**src/rtl/fcm_pkg.sv**
```systemverilog
// -----------------------------------------------------------------------------
// fcm_pkg
// Shared definitions for the flight-control rpm scanner:
//   - state_t    : scan FSM states
//   - DEF_*      : default rpm model coefficients and overspeed threshold
//   - acc_width  : width of the signed internal rpm accumulator for a given
//                  voltage sample width
// Optional feature macro used by the scanner: FCM_PEAK_HOLD_EN
// -----------------------------------------------------------------------------
package fcm_pkg;

   typedef enum logic [2:0] {
      IDLE = 3'd0,
      SQ   = 3'd1,
      CUBE = 3'd2,
      EVAL = 3'd3,
      DONE = 3'd4
   } state_t;

   localparam int DEF_C_LIN      = 1400;
   localparam int DEF_C_CUB      = 173;
   localparam int DEF_CUB_SHIFT  = 6;
   localparam int DEF_RPM_THRESH = 10000;

   // Room for C_CUB*v^3 (3*V_W bits plus a 16-bit coefficient) with headroom
   // for the sign of the linear-minus-cubic difference.
   function automatic int acc_width(input int v_w);
      return 3 * v_w + 16;
   endfunction

endpackage

```
**src/rtl/fcm_rpm_eval.sv**
```systemverilog
// -----------------------------------------------------------------------------
// fcm_rpm_eval
// Registered rpm datapath for one voltage sample:
//   SQ   stage : r_v2 = v^2, r_lin = C_LIN*v
//   CUBE stage : r_cube = (C_CUB*v*v^2) >> CUB_SHIFT
//   EVAL       : o_rpm = clamp(r_lin - r_cube), combinational from the registers
// Ports:
//   clk, rst_n   clock, synchronous active-low reset
//   i_sq_en      load the SQ stage registers
//   i_cube_en    load the CUBE stage register
//   i_v          voltage sample, held stable by the caller across SQ and CUBE
//   o_rpm        clamped/saturated rpm, valid while the caller is in EVAL
// -----------------------------------------------------------------------------
module fcm_rpm_eval
   import fcm_pkg::*;
#(
   parameter int V_W       = 8,
   parameter int RPM_W     = 16,
   parameter int C_LIN     = DEF_C_LIN,
   parameter int C_CUB     = DEF_C_CUB,
   parameter int CUB_SHIFT = DEF_CUB_SHIFT
) (
   input  logic             clk,
   input  logic             rst_n,
   input  logic             i_sq_en,
   input  logic             i_cube_en,
   input  logic [V_W-1:0]   i_v,
   output logic [RPM_W-1:0] o_rpm
);

   localparam int ACC_W = acc_width(V_W);

   logic [2*V_W-1:0]        r_v2;
   logic [ACC_W-1:0]        r_lin;
   logic [ACC_W-1:0]        r_cube;
   logic [ACC_W-1:0]        w_v_ext;
   logic [ACC_W-1:0]        w_lin;
   logic [ACC_W-1:0]        w_cube;
   logic signed [ACC_W-1:0] w_diff;

   // Negative results clamp to zero, anything above the rpm range saturates.
   function automatic logic [RPM_W-1:0] clamp_sat(input logic signed [ACC_W-1:0] d);
      if (d[ACC_W-1])
         return '0;
      else if (|d[ACC_W-2:RPM_W])
         return '1;
      else
         return d[RPM_W-1:0];
   endfunction

   assign w_v_ext = ACC_W'(i_v);
   assign w_lin   = w_v_ext * ACC_W'(C_LIN);
   assign w_cube  = (ACC_W'(C_CUB) * w_v_ext * ACC_W'(r_v2)) >> CUB_SHIFT;
   assign w_diff  = $signed(r_lin) - $signed(r_cube);
   assign o_rpm   = clamp_sat(w_diff);

   always_ff @(posedge clk) begin
      if (!rst_n) begin
         r_v2   <= '0;
         r_lin  <= '0;
         r_cube <= '0;
      end else begin
         // SQ stage boundary
         if (i_sq_en) begin
            r_v2  <= (2*V_W)'(i_v) * (2*V_W)'(i_v);
            r_lin <= w_lin;
         end
         // CUBE stage boundary
         if (i_cube_en) begin
            r_cube <= w_cube;
         end
      end
   end

endmodule

```
**src/rtl/flight_ctrl_rpm_scanner.sv**
```systemverilog
// -----------------------------------------------------------------------------
// flight_ctrl_rpm_scanner
// Snapshots N_CH motor voltages on start and evaluates them one channel at a
// time on a shared rpm datapath (fcm_rpm_eval). Each channel's rpm is compared
// with RPM_THRESH and qualified by a debounce counter to produce overspeed
// flags; a selected channel is presented on the status outputs.
// Optional feature macro: FCM_PEAK_HOLD_EN (per-channel peak-rpm hold).
// Ports:
//   clk, rst_n  clock, synchronous active-low reset
//   start       scan request (ignored unless idle)
//   v           channel voltages, channel i at [i*V_W +: V_W]
//   sel         channel select for result / rpm_sel / peak_sel
//   busy        scan in progress
//   done        one-cycle pulse at the end of a scan
//   flags       debounced overspeed flag per channel
//   result      8'hFF when flags[sel] is set, else 8'h00 (registered)
//   rpm_sel     last rpm of channel sel (registered)
//   peak_clr    clears the peak registers (peak-hold builds only)
//   peak_sel    peak rpm of channel sel (0 without peak hold)
// -----------------------------------------------------------------------------
module flight_ctrl_rpm_scanner
   import fcm_pkg::*;
#(
   parameter int N_CH       = 4,
   parameter int V_W        = 8,
   parameter int RPM_W      = 16,
   parameter int C_LIN      = DEF_C_LIN,
   parameter int C_CUB      = DEF_C_CUB,
   parameter int CUB_SHIFT  = DEF_CUB_SHIFT,
   parameter int RPM_THRESH = DEF_RPM_THRESH,
   parameter int DEB_CNT    = 3,
   localparam int SEL_W     = (N_CH > 1) ? $clog2(N_CH) : 1
) (
   input  logic                clk,
   input  logic                rst_n,
   input  logic                start,
   input  logic [N_CH*V_W-1:0] v,
   input  logic [SEL_W-1:0]    sel,
   output logic                busy,
   output logic                done,
   output logic [N_CH-1:0]     flags,
   output logic [7:0]          result,
   output logic [RPM_W-1:0]    rpm_sel,
   input  logic                peak_clr,
   output logic [RPM_W-1:0]    peak_sel
);

   state_t              r_state;
   state_t              w_state_nxt;
   logic [N_CH*V_W-1:0] r_snap;
   logic [SEL_W-1:0]    r_ch;
   logic [RPM_W-1:0]    r_rpm [N_CH];
   logic [7:0]          r_cnt [N_CH];
   logic [N_CH-1:0]     r_flags;
   logic [7:0]          r_result;
   logic [RPM_W-1:0]    r_rpm_sel;

   logic                w_capture;
   logic                w_sq_en;
   logic                w_cube_en;
   logic                w_eval;
   logic                w_last;
   logic                w_sel_ok;
   logic [V_W-1:0]      w_v_cur;
   logic [RPM_W-1:0]    w_rpm;
   logic [7:0]          w_cnt_cur;
   logic [7:0]          w_cnt_nxt;

   assign w_last   = (int'(r_ch) == N_CH - 1);
   assign w_sel_ok = (int'(sel) < N_CH);
   assign w_v_cur  = r_snap[r_ch*V_W +: V_W];

   // ---------------- FSM ----------------
   always_ff @(posedge clk) begin
      if (!rst_n) r_state <= IDLE;
      else        r_state <= w_state_nxt;
   end

   always_comb begin
      w_state_nxt = r_state;
      busy        = 1'b0;
      done        = 1'b0;
      w_capture   = 1'b0;
      w_sq_en     = 1'b0;
      w_cube_en   = 1'b0;
      w_eval      = 1'b0;
      case (r_state)
         IDLE: begin
            if (start) begin
               w_capture   = 1'b1;
               w_state_nxt = SQ;
            end
         end
         SQ: begin
            busy        = 1'b1;
            w_sq_en     = 1'b1;
            w_state_nxt = CUBE;
         end
         CUBE: begin
            busy        = 1'b1;
            w_cube_en   = 1'b1;
            w_state_nxt = EVAL;
         end
         EVAL: begin
            busy        = 1'b1;
            w_eval      = 1'b1;
            w_state_nxt = w_last ? DONE : SQ;
         end
         DONE: begin
            // start is not sampled here, so a request in this cycle is dropped
            done        = 1'b1;
            w_state_nxt = IDLE;
         end
         default: w_state_nxt = IDLE;
      endcase
   end

   // ---------------- snapshot / channel index ----------------
   always_ff @(posedge clk) begin
      if (!rst_n) begin
         r_snap <= '0;
         r_ch   <= '0;
      end else if (w_capture) begin
         r_snap <= v;
         r_ch   <= '0;
      end else if (w_eval && !w_last) begin
         r_ch   <= r_ch + SEL_W'(1);
      end
   end

   fcm_rpm_eval #(
      .V_W       (V_W),
      .RPM_W     (RPM_W),
      .C_LIN     (C_LIN),
      .C_CUB     (C_CUB),
      .CUB_SHIFT (CUB_SHIFT)
   ) u_eval (
      .clk       (clk),
      .rst_n     (rst_n),
      .i_sq_en   (w_sq_en),
      .i_cube_en (w_cube_en),
      .i_v       (w_v_cur),
      .o_rpm     (w_rpm)
   );

   // ---------------- EVAL: rpm store and debounce ----------------
   always_comb begin
      w_cnt_cur = r_cnt[r_ch];
      w_cnt_nxt = '0;
      if (w_rpm > RPM_W'(RPM_THRESH)) begin
         w_cnt_nxt = (w_cnt_cur >= 8'(DEB_CNT)) ? 8'(DEB_CNT) : w_cnt_cur + 8'd1;
      end
   end

   always_ff @(posedge clk) begin
      if (!rst_n) begin
         for (int i = 0; i < N_CH; i++) begin
            r_rpm[i] <= '0;
            r_cnt[i] <= '0;
         end
         r_flags <= '0;
      end else if (w_eval) begin
         r_rpm[r_ch]   <= w_rpm;
         r_cnt[r_ch]   <= w_cnt_nxt;
         r_flags[r_ch] <= (w_cnt_nxt == 8'(DEB_CNT));
      end
   end

   // ---------------- output select ----------------
   always_ff @(posedge clk) begin
      if (!rst_n) begin
         r_result  <= '0;
         r_rpm_sel <= '0;
      end else if (w_sel_ok) begin
         r_result  <= r_flags[sel] ? 8'hFF : 8'h00;
         r_rpm_sel <= r_rpm[sel];
      end else begin
         r_result  <= '0;
         r_rpm_sel <= '0;
      end
   end

   assign flags   = r_flags;
   assign result  = r_result;
   assign rpm_sel = r_rpm_sel;

`ifdef FCM_PEAK_HOLD_EN
   logic [RPM_W-1:0] r_peak [N_CH];
   logic [RPM_W-1:0] r_peak_sel;

   // A clear coinciding with EVAL wins over the peak update.
   always_ff @(posedge clk) begin
      if (!rst_n) begin
         for (int i = 0; i < N_CH; i++) r_peak[i] <= '0;
         r_peak_sel <= '0;
      end else begin
         if (peak_clr) begin
            for (int i = 0; i < N_CH; i++) r_peak[i] <= '0;
         end else if (w_eval && (w_rpm > r_peak[r_ch])) begin
            r_peak[r_ch] <= w_rpm;
         end
         r_peak_sel <= w_sel_ok ? r_peak[sel] : '0;
      end
   end

   assign peak_sel = r_peak_sel;
`else
   logic w_unused_peak_clr;
   assign w_unused_peak_clr = peak_clr;
   assign peak_sel          = '0;
`endif

endmodule

```
**config.mk**
```make
export PLATFORM = ihp-sg13g2
export DESIGN_NAME = flight_ctrl_rpm_scanner
export DESIGN_NICKNAME = d
export VERILOG_FILES = /design/src/rtl/fcm_pkg.sv /design/src/rtl/fcm_rpm_eval.sv /design/src/rtl/flight_ctrl_rpm_scanner.sv
export SDC_FILE = /design/constraint.sdc
export NUM_CORES = 1
export LEC_CHECK = 0
export BUFFER_PORTS_ARGS = -buffer_cell sg13g2_buf_2
export CAP_MARGIN = 5
export CORE_UTILIZATION = 65
export CTS_CLUSTER_SIZE = 4
export DETAILED_ROUTE_END_ITERATION = 8
export GPL_ROUTABILITY_DRIVEN = 0
export PLACE_DENSITY_LB_ADDON = 0.05
export SLEW_MARGIN = 30
export SYNTH_ARGS = -nofsm -noshare
export SYNTH_HDL_FRONTEND = slang
export SYNTH_SLANG_ARGS = --single-unit
```
**constraint.sdc**
```tcl
create_clock -name clk -period 6.8 [get_ports clk]
set_input_delay 0.68 -clock clk [delete_from_list [all_inputs] [get_ports clk]]
set_output_delay 0.68 -clock clk [all_outputs]
set_load 0.01 [all_outputs]
```
==> results of run 1 <==
-- through the flow --
stage	hold WS [ns]	instance area, um2
final	0.2856	50920
after global routing	0.2989	50920
after CTS	0.2854	50140
after detailed placement	0.2784	48610
after global placement	0.2730	48610
after floorplan	0.2622	50650
-- worst min path at each step --
stage / start / to / slack [ns] / cells after the start
floorplan: r_cnt[1][0] / r_cnt[1][0] / 0.26 / 2
global route: r_cnt[2][0] / r_cnt[2][0] / 0.30 / 2
global placement: r_cnt[2][0] / r_cnt[2][0] / 0.27 / 2
detailed placement: r_cnt[2][0] / r_cnt[2][0] / 0.28 / 2
CTS: r_cnt[2][0] / r_cnt[2][0] / 0.29 / 2
finish: r_cnt[2][0] / r_cnt[2][0] / 0.29 / 2
-- state kept, by name, summed over array words and instances (netlist names), named ones only --
register / flops
rpm_sel: 16
u_eval.r_v2: 15
r_ch: 2
r_snap: 32
r_state: 3
u_eval.r_cube: 26
u_eval.r_lin: 15
result: 1
flags: 4
r_rpm: 64
r_cnt: 8
-- per-layer routing --
| layer | track usage [%] | up-vias | routed length, um |
|---|---|---|---|
| Metal5 | 0 | - | 402 |
| Metal4 | 1.353 | 65 | 12100 |
| Metal3 | 22.65 | 1750 | 48410 |
| Metal2 | 37.24 | 13067 | 53690 |
| Metal1 | - | 14072 | - |
-- worst register-to-register path: cells and delay by family, from the launching register on --
kind / cells / stage delay [ns]
multiplexers: 1 / 0.21
flip-flops: 1 / 0.27
AND/OR/NAND/NOR: 6 / 1.10
XOR/XNOR: 4 / 0.72
AO/OA/AOI/OAI: 20 / 2.75
buffers and inverters: 7 / 1.33
-- layout by cell type (no fill, tap or decap), drive strengths merged, types with 97 or more instances in the layout --
| cell type | count |
|---|---|
| inv | 181 |
| a21oi | 305 |
| tiehi | 188 |
| and2 | 142 |
| xnor2 | 370 |
| buf | 524 |
| xor2 | 132 |
| nor2 | 368 |
| nand3 | 100 |
| a21o | 97 |
| nand2 | 475 |
| o21ai | 361 |
| a22oi | 148 |
| dfrbpq | 188 |
-- area by class of cell --
type | count | area, um2
Clock buffer | 49 | 1504
Clock inverter | 4 | 21.77
Fill cell | 3949 | 23800
Inverter | 177 | 967.1
Multi-Input combinational cell | 3200 | 33990
Sequential cell | 188 | 9214
Tie cell | 204 | 1481
Timing Repair Buffer | 475 | 3747
-- power groups by stage --
stage / Sequential (mW) / Combinational [mW] / Clock (mW)
5_1_grt: 1.60 / 1.89 / 1.10
2_1_floorplan: 1.58 / 1.39 / 0
3_3_place_gp: 1.60 / 1.60 / 0
4_1_cts: 1.59 / 1.65 / 1.05
3_5_place_dp: 1.61 / 1.65 / 0
6_report: 1.59 / 1.74 / 1.04
-- cells by family (layout without fill, tap and decap cells) --
family | Yosys count | after routing | synth area share [%]
and+or+nand+nor | 1578 | 1578 | 27.50
buffers and inverters | 708 | 705 | 12.26
DFF | 188 | 188 | 18.73
xor gates and xnor gates | 502 | 502 | 14.82
other | 2 | 204 | 0.02951
muxes | 123 | 123 | 5.999
AOI/OAI and AO/OA | 997 | 997 | 20.67
-- what timing repair did --
item / CTS / global route
setup endpoints to repair: 0 / 11
setup buffers: 0 / 82
resized for setup: 0 / 20
==> impl_metrics.env, run 1 <==
export IMPL_outcome="finished, violations left"
export IMPL_violations="max-fanout violations"
export IMPL_regToRegStartpoint="r_ch[0]"
export IMPL_route_detailed_drc=0
export IMPL_start_kind="register"
export IMPL_fp_dieH_um=310.1
export IMPL_clockBufferDepth=3
export IMPL_cp_data_arrival_time_ns=6.74
export IMPL_synthDistinctLibCells=41
export IMPL_synth_flop_cell="dfrbpq_1"
export IMPL_fp_dieW_um=310.1
export IMPL_drv_slew=0
export IMPL_crit_end="u_eval.r_cube[25]"
export IMPL_yosysMostFrequentCell="nand2_1"
export IMPL_final_util_pct=68.14
export IMPL_drive_above_1_share_pct=4.980
export IMPL_total_power_mw=4.377
export IMPL_cp_max_fo=8
export IMPL_cp_data_required_time_ns=7.06
export IMPL_firstDrtPassIters=5
export IMPL_setup_viol=0
export IMPL_powerDensity_nw_per_um2=85.96
export IMPL_setup_slack_ns=0.3200
export IMPL_grt_max_degree=17
export IMPL_critPathMaxStageDelay_ns=0.31
export IMPL_die_area_um2=96150
export IMPL_ys_warnings_count=1
export IMPL_antenna_found_initial=0
export IMPL_synth_top_area_share_pct=18.73
export IMPL_startpoint="r_ch[0]"
export IMPL_fin_crit_sh_pct=95.29
export IMPL_slowest_stage="o21ai_1"
export IMPL_num_tap_cells=0
export IMPL_clk_latency_ns=0.38
export IMPL_rows=72
export IMPL_timing_rr_end="u_eval.r_cube[25]"
export IMPL_tns_ns=0
export IMPL_cts_tree="done"
export IMPL_ctsHoldBuffers=0
export IMPL_crit_cells=38
export IMPL_crit_buf_inv=7
export IMPL_clock_skew_final_ns=0.01775
export IMPL_clk_pin_slew_ns=0.03
export IMPL_final_nets=4333
export IMPL_r2r_cells=38
export IMPL_min_path_type="reg2reg"
export IMPL_slew_headroom_pct=77.89
export IMPL_floorplan_initialDensity_pct=65.82
export IMPL_wirelength_um=114600
export IMPL_grt_overflow_total=0
export IMPL_drv_fanout=1
export IMPL_cp_top_family="compound AO/OA/AOI/OAI gates"
export IMPL_vias=28954
export IMPL_fmax_mhz=154.3
export IMPL_seq_area_frac_synth_pct=18.73
export IMPL_tightest_slew_ns=0.5543
export IMPL_ant_nets=0
export IMPL_clockRootBuffer="buf_8"
export IMPL_synth_seq_cells=188
export IMPL_power_switching_mw=1.479
export IMPL_htreeDepth=5
export IMPL_crit_top_cell="o21ai_1"
export IMPL_worst_setup_path_end_kind="register"
export IMPL_place_ws_ns=0.05164
export IMPL_synth_top_cell_by_area="dfrbpq_1"
export IMPL_path_class="reg2reg"
export IMPL_vdd_drop_max_mv=7.314
export IMPL_reg2reg_slack_ns=0.32
export IMPL_p_clk_share_pct=23.8
export IMPL_diodes=0
export IMPL_fin_crit_ns=6.480
export IMPL_portBuffers=66
export IMPL_hpwlAfterDp_um=94180
export IMPL_grt_usage_pct=14.91
export IMPL_io_pins=84
export IMPL_final_cells=4297
export IMPL_post_synth_cell_area_avg_um2=12.00
export IMPL_avgViaCountPerCell=6.738
export IMPL_syn_area_um2=49190
export IMPL_hold_viol=0
export IMPL_p_int_mw=2.896
export IMPL_seqPwrFrac_pct=36.4
export IMPL_grt_pass1_vias=26528
export IMPL_cts_inserted_buffers=49
export IMPL_synth_commonest_cells="nand2_1 (470), xnor2_1 (370), nor2_1 (361), o21ai_1 (361), buf_1 (357)"
export IMPL_core_um2=74720
export IMPL_p_comb_share_pct=39.8
export IMPL_drv_cap=0
export IMPL_grt_pass1_wl_um=176100
export IMPL_synthCells=4098
export IMPL_placedCellCount=4162
export IMPL_swShare_pct=33.79
export IMPL_synth_area_leaders="dfrbpq_1 (19%), xnor2_1 (11%), nand2_1 (6.9%), o21ai_1 (6.7%), a21oi_1 (5.5%)"
export IMPL_leakage_nw=1707
export IMPL_routedWlPerCell_um=26.67
export IMPL_area_growth_pct=3.523
export IMPL_drt_iter0_drc=2705
export IMPL_clock_sinks=188
No activity file was read; power rests on OpenSTA's default activity.
==> run 2: changes to the inputs <==
--- a/config.mk
+++ b/config.mk
@@ -7,7 +7,8 @@
 export LEC_CHECK = 0
 export BUFFER_PORTS_ARGS = -buffer_cell sg13g2_buf_2
 export CAP_MARGIN = 5
-export CORE_UTILIZATION = 65
+export CORE_ASPECT_RATIO = 2
+export CORE_UTILIZATION = 35
 export CTS_CLUSTER_SIZE = 4
 export DETAILED_ROUTE_END_ITERATION = 8
 export GPL_ROUTABILITY_DRIVEN = 0
==> run 2 against run 1 <==
Effect of this change:
- the run still ends with max-fanout violations unresolved
- first-iteration DRC count fell by 1.5%
- routed wire length up 32%
- count of clock-buffer cells in the layout unchanged
- clock power rose by 43%
- sequential power about the same
- register-to-register slack gained 0.19 ns
- worst hold slack got worse by 0.0038 ns
- worst setup slack improved by 0.19 ns
- non-clock buffer count up 135
- sequential share of layout area shrank 0.69 points
- sequential cell count stayed put
- clock skew increased by 0.012 ns
- critical path type unchanged
- critical endpoint is now u_eval.r_cube[21]
==> impl_metrics.env, run 2 (same netlist as run 1, synthesis figures left out) <==
export IMPL_leakage_nw=5510
export IMPL_drv_fanout=1
export IMPL_largest_reg_flops=64
export IMPL_start_kind="register"
export IMPL_wl_metal2_um=89590
export IMPL_grt_overflow_total=0
export IMPL_grt_pass1_wl_um=215100
export IMPL_hold_viol=0
export IMPL_cp_data_arrival_time_ns=6.48
export IMPL_regToRegStartpoint="r_ch[0]"
export IMPL_crit_end="u_eval.r_cube[21]"
export IMPL_clockBufferDepth=3
export IMPL_worst_setup_path_end_kind="register"
export IMPL_timing_rr_end="u_eval.r_cube[21]"
export IMPL_setup_viol=0
export IMPL_final_nets=4468
export IMPL_cts_tree="done"
export IMPL_critPathMaxStageDelay_ns=0.36
export IMPL_clock_skew_final_ns=0.02943
export IMPL_violations="max-fanout violations"
export IMPL_place_ws_ns=0.02595
export IMPL_grt_pass1_vias=26568
export IMPL_crit_cells=41
export IMPL_reg_top3="r_rpm (64), r_snap (32), u_eval.r_cube (26)"
export IMPL_route_detailed_drc=0
export IMPL_drt_iter0_drc=2665
export IMPL_powerDensity_nw_per_um2=95.46
export IMPL_min_path_type="reg2reg"
export IMPL_routedWlPerCell_um=34.26
export IMPL_grt_max_degree=17
export IMPL_slew_headroom_pct=71.96
export IMPL_cp_data_required_time_ns=6.99
export IMPL_path_class="reg2reg"
export IMPL_r2r_cells=41
export IMPL_clock_sinks=188
export IMPL_clockRootBuffer="buf_16"
export IMPL_htreeDepth=5
export IMPL_portBuffers=66
export IMPL_cp_top_family="simple AND/OR/NAND/NOR gates"
export IMPL_clk_pin_slew_ns=0.03
export IMPL_floorplan_initialDensity_pct=35.40
export IMPL_vias=29336
export IMPL_outcome="finished, violations left"
export IMPL_ctsHoldBuffers=0
export IMPL_drive_above_1_share_pct=6.453
export IMPL_area_growth_pct=7.592
export IMPL_grt_usage_pct=11.48
export IMPL_cts_inserted_buffers=49
export IMPL_avgViaCountPerCell=6.619
export IMPL_reg2reg_slack_ns=0.51
export IMPL_crit_buf_inv=8
export IMPL_startpoint="r_ch[0]"
export IMPL_fp_dieH_um=565.2
export IMPL_ant_nets=0
export IMPL_tightest_slew_ns=0.7030
export IMPL_wl_metal4_um=16960
export IMPL_hpwlAfterDp_um=129200
export IMPL_slowest_stage="or4_1"
export IMPL_antenna_found_initial=2
export IMPL_final_common_cell="nand2_1"
export IMPL_core_um2=139000
export IMPL_cp_max_fo=8
export IMPL_fp_dieW_um=300.1
export IMPL_die_area_um2=169600
export IMPL_wl_metal3_um=45160
export IMPL_top_register="r_rpm"
export IMPL_rows=139
export IMPL_diodes=0
export IMPL_setup_slack_ns=0.5110
export IMPL_total_power_mw=5.052
export IMPL_drv_cap=0
export IMPL_wirelength_um=151800
export IMPL_final_cell_mix="nand2_1 (469), buf_1 (434), xnor2_1 (370)"
export IMPL_drv_slew=0
export IMPL_fin_crit_ns=6.289
export IMPL_fmax_mhz=159.0
export IMPL_vdd_drop_max_mv=6.378
export IMPL_num_tap_cells=0
export IMPL_fin_crit_sh_pct=92.48
export IMPL_firstDrtPassIters=5
export IMPL_clk_latency_ns=0.32
export IMPL_io_pins=84
## run 2: changes by cell type in the layout (fill, tap and decap cells not counted), moves of 4 or more
cell / before / now
a21oi_1: 297 / 293
buf_1: 363 / 434
nor2_2: 12 / 8
a21oi_2: 8 / 12
buf_8: 37 / 11
buf_16: 16 / 49
nor2_1: 356 / 360
buf_2: 101 / 152
buf_4: 7 / 13
## run 2: repair_timing
item | in CTS | in global routing
setup buffers | 0 | 79
resized for setup | 0 | 36
hold endpoints to repair | 0 | 0
endpoints found under the setup margin | 0 | 12
## run 2: layout make-up
cell class	instances	area, um2
tie	204	1481
inverter	177	967.1
clock inverter	4	21.77
clock buffer	49	2223
fill	9481	86040
sequential	188	9212
multi-input combinational	3200	34040
timing repair buffer	610	4977
## run 2: worst reg2reg max path: cells and delay by family (launching register included)
family | cells | stage delay, ns
compound gates | 11 | 1.43
xor+xnor | 3 | 0.46
buf+inv | 8 | 0.95
flops | 1 | 0.26
mux | 4 | 0.93
simple gates | 15 | 2.15
## run 2: per-layer routing
metal   GRT usage (%)  vias up  part of all wire [%]
Metal3          11.93     1372                    30
Metal2          34.59    13630                    59
Metal1              -    14316                     -
Metal4          1.720       18                    11
Metal5              0        -                 0.074
## run 2: how the worst min path moves through the flow
| stage | startpoint | to | slack [ns] | depth (start not counted) |
|---|---|---|---|---|
| 4_1_cts | r_cnt[0][0] | r_cnt[0][0] | 0.28 | 2 |
| 5_1_grt | r_cnt[0][0] | r_cnt[0][0] | 0.29 | 2 |
| 2_1_floorplan | r_cnt[1][0] | r_cnt[1][0] | 0.26 | 2 |
| 3_5_place_dp | r_cnt[0][0] | r_cnt[0][0] | 0.28 | 2 |
| 6_report | r_cnt[0][0] | r_cnt[0][0] | 0.28 | 2 |
| 3_3_place_gp | r_cnt[0][0] | r_cnt[0][0] | 0.27 | 2 |
## run 2: power breakdown
part	total, mW	internal, mW	switching [mW]
registers	1.60	1.56	0.0361
logic	1.96	0.714	1.25
clock network	1.49	1.05	0.440
## run 2: stage by stage
stage / std cells / utilization (%) / hold WS (ns) / setup TNS (ns) / instance area (um2)
2_1_floorplan: 4300 / - / 0.2622 / 0 / 50650
3_3_place_gp: 4300 / 35.85 / 0.2712 / 0 / 49820
3_5_place_dp: 4300 / 35.85 / 0.2765 / 0 / 49820
4_1_cts: 4353 / 37.46 / 0.2835 / 0 / 52060
5_1_grt: 4432 / 38.08 / 0.2910 / -0.02175 / 52920
6_report: 4432 / 38.08 / 0.2818 / 0 / 52920
==> run 3: changes to the inputs <==
--- a/config.mk
+++ b/config.mk
@@ -8,10 +8,12 @@
 export BUFFER_PORTS_ARGS = -buffer_cell sg13g2_buf_2
 export CAP_MARGIN = 5
 export CORE_ASPECT_RATIO = 2
-export CORE_UTILIZATION = 35
+export CORE_MARGIN = 20
+export CORE_UTILIZATION = 66
 export CTS_CLUSTER_SIZE = 4
 export DETAILED_ROUTE_END_ITERATION = 8
 export GPL_ROUTABILITY_DRIVEN = 0
+export GPL_TIMING_DRIVEN = 0
 export PLACE_DENSITY_LB_ADDON = 0.05
 export SLEW_MARGIN = 30
 export SYNTH_ARGS = -nofsm -noshare
==> run 3 against run 2 <==
Effect of this change:
- the flow still finishes with violations (max-fanout violations)
- sequential cell count unchanged
- worst hold slack better by 0.010 ns
- first-iteration DRC count up 36%
- die area down 41%
- worst setup slack worse by 0.30 ns
- fmax down 4.6%
- combinational power up 12%
- core utilization up 39 points
- non-clock buffer count up 342
- clock skew down 0.013 ns
- critical path type unchanged
- largest power group unchanged
==> impl_metrics.env, run 3 (same netlist as run 1, synthesis figures left out) <==
export IMPL_crit_top_cell="buf_4"
export IMPL_route_detailed_drc=0
export IMPL_design_area_um2=56830
export IMPL_r2r_cells=54
export IMPL_vdd_drop_max_mv=2.511
export IMPL_powerDensity_nw_per_um2=92.51
export IMPL_top_register="r_rpm"
export IMPL_leakage_nw=1367
export IMPL_outcome="finished, violations left"
export IMPL_fmax_mhz=151.8
export IMPL_floorplan_initialDensity_pct=66.93
export IMPL_clk_pin_slew_ns=0.02
export IMPL_final_common_cell="buf_1"
export IMPL_fin_crit_sh_pct=96.90
export IMPL_reg_top3="r_rpm (64), r_snap (32), u_eval.r_cube (26)"
export IMPL_hold_viol=0
export IMPL_crit_cells=54
export IMPL_grt_usage_pct=19.36
export IMPL_cp_max_fo=8
export IMPL_num_tap_cells=0
export IMPL_routedWlPerCell_um=31.62
export IMPL_firstDrtPassIters=8
export IMPL_hpwlAfterDp_um=121400
export IMPL_fin_crit_ns=6.589
export IMPL_drv_cap=0
export IMPL_min_path_type="reg2reg"
export IMPL_htreeDepth=5
export IMPL_worst_setup_path_end_kind="register"
export IMPL_area_growth_pct=15.54
export IMPL_ctsHoldBuffers=0
export IMPL_ant_nets=0
export IMPL_crit_buf_inv=21
export IMPL_cts_inserted_buffers=49
export IMPL_diodes=0
export IMPL_clock_skew_final_ns=0.01608
export IMPL_drv_slew=0
export IMPL_final_cell_mix="buf_1 (628), nand2_1 (464), xnor2_1 (370)"
export IMPL_clk_latency_ns=0.30
export IMPL_core_um2=73490
export IMPL_antenna_found_initial=0
export IMPL_startpoint="r_ch[0]"
export IMPL_tightest_slew_ns=0.4807
export IMPL_drt_iter0_drc=3629
export IMPL_fp_dieW_um=233.0
export IMPL_fp_dieH_um=426.1
export IMPL_path_class="reg2reg"
export IMPL_start_kind="register"
export IMPL_whs_ns=0.2920
export IMPL_io_pins=84
export IMPL_wirelength_um=151000
export IMPL_grt_pass1_wl_um=217000
export IMPL_placed_cell_area_um2=52670
export IMPL_grt_max_degree=17
export IMPL_clockRootBuffer="buf_16"
export IMPL_violations="max-fanout violations"
export IMPL_cp_top_family="buffers and inverters"
export IMPL_drive_above_1_share_pct=9.531
export IMPL_avgViaCountPerCell=6.922
export IMPL_largest_reg_flops=64
export IMPL_tns_ns=0
export IMPL_die_area_um2=99290
export IMPL_drv_fanout=1
export IMPL_regToRegStartpoint="r_ch[0]"
export IMPL_final_nets=4810
export IMPL_cts_tree="done"
export IMPL_critPathMaxStageDelay_ns=0.23
export IMPL_grt_pass1_vias=29034
export IMPL_cp_data_required_time_ns=6.97
export IMPL_slowest_stage="or4_1"
export IMPL_vias=33046
export IMPL_clock_sinks=188
export IMPL_hold_depth=2
export IMPL_hold_start="r_rpm[1][7]"
export IMPL_portBuffers=63
export IMPL_grt_overflow_total=0
export IMPL_setup_viol=0
export IMPL_slew_headroom_pct=80.83
export IMPL_cp_data_arrival_time_ns=6.76
export IMPL_clockBufferDepth=3
export IMPL_rows=101
## run 3: layer usage
layer   wire length, um  vias to the layer above  GRT usage, %
Metal5              636                        -             0
Metal4            38500                      235         12.32
Metal3            44450                     2982         19.76
Metal2            67380                    14778         50.00
Metal1                -                    15051             -
## run 3: power breakdown
part           internal [mW]  switching, mW
clock                   1.05          0.429
sequential              1.56         0.0213
combinational          0.859           1.34
## run 3: final cells by class
| cell class | count | area (um2) |
|---|---|---|
| multi-input cells | 3200 | 34150 |
| fillers | 3521 | 16660 |
| flip-flops and latches | 188 | 9212 |
| plain buffers | 525 | 5106 |
| repair buffers | 427 | 3660 |
| clock buffers | 49 | 2223 |
| tie cells | 204 | 1481 |
| inverters | 177 | 972.5 |
| clock inverters | 4 | 21.77 |
## run 3: worst reg2reg max path, delay by kind of cell, from the launching register on
family	cells	stage delay (ns)
buffers and inverters	21	2.29
XOR/XNOR	6	0.73
multiplexers	1	0.21
AND/OR/NAND/NOR	11	1.20
AO/OA/AOI/OAI	15	1.84
flip-flops	1	0.19
## run 3: path summary, 6_finish.rpt
path	to	slack, ns
setup / recovery	u_eval.r_cube[22]	0.21
hold reg to reg	r_rpm[1][7]	0.29
setup reg to reg	u_eval.r_cube[22]	0.21
hold / removal	r_rpm[1][7]	0.29
## run 3: metrics by stage
stage               instances  setup WS (ns)  util, %  power (mW)
finish                   4774         0.2108    77.33       5.257
global route             4774        -0.1363    77.33       5.439
CTS                      4686       0.009056    75.67       5.087
detailed placement       4562         -1.105    71.67       3.547
global placement         4363        0.03860    69.71       3.420
floorplan                4300          1.271        -       2.972
## run 3: timing repair
item,CTS,global route
gates resized for setup,51,117
setup buffers,71,98
setup endpoints to repair,15,13
pin swaps,31,99
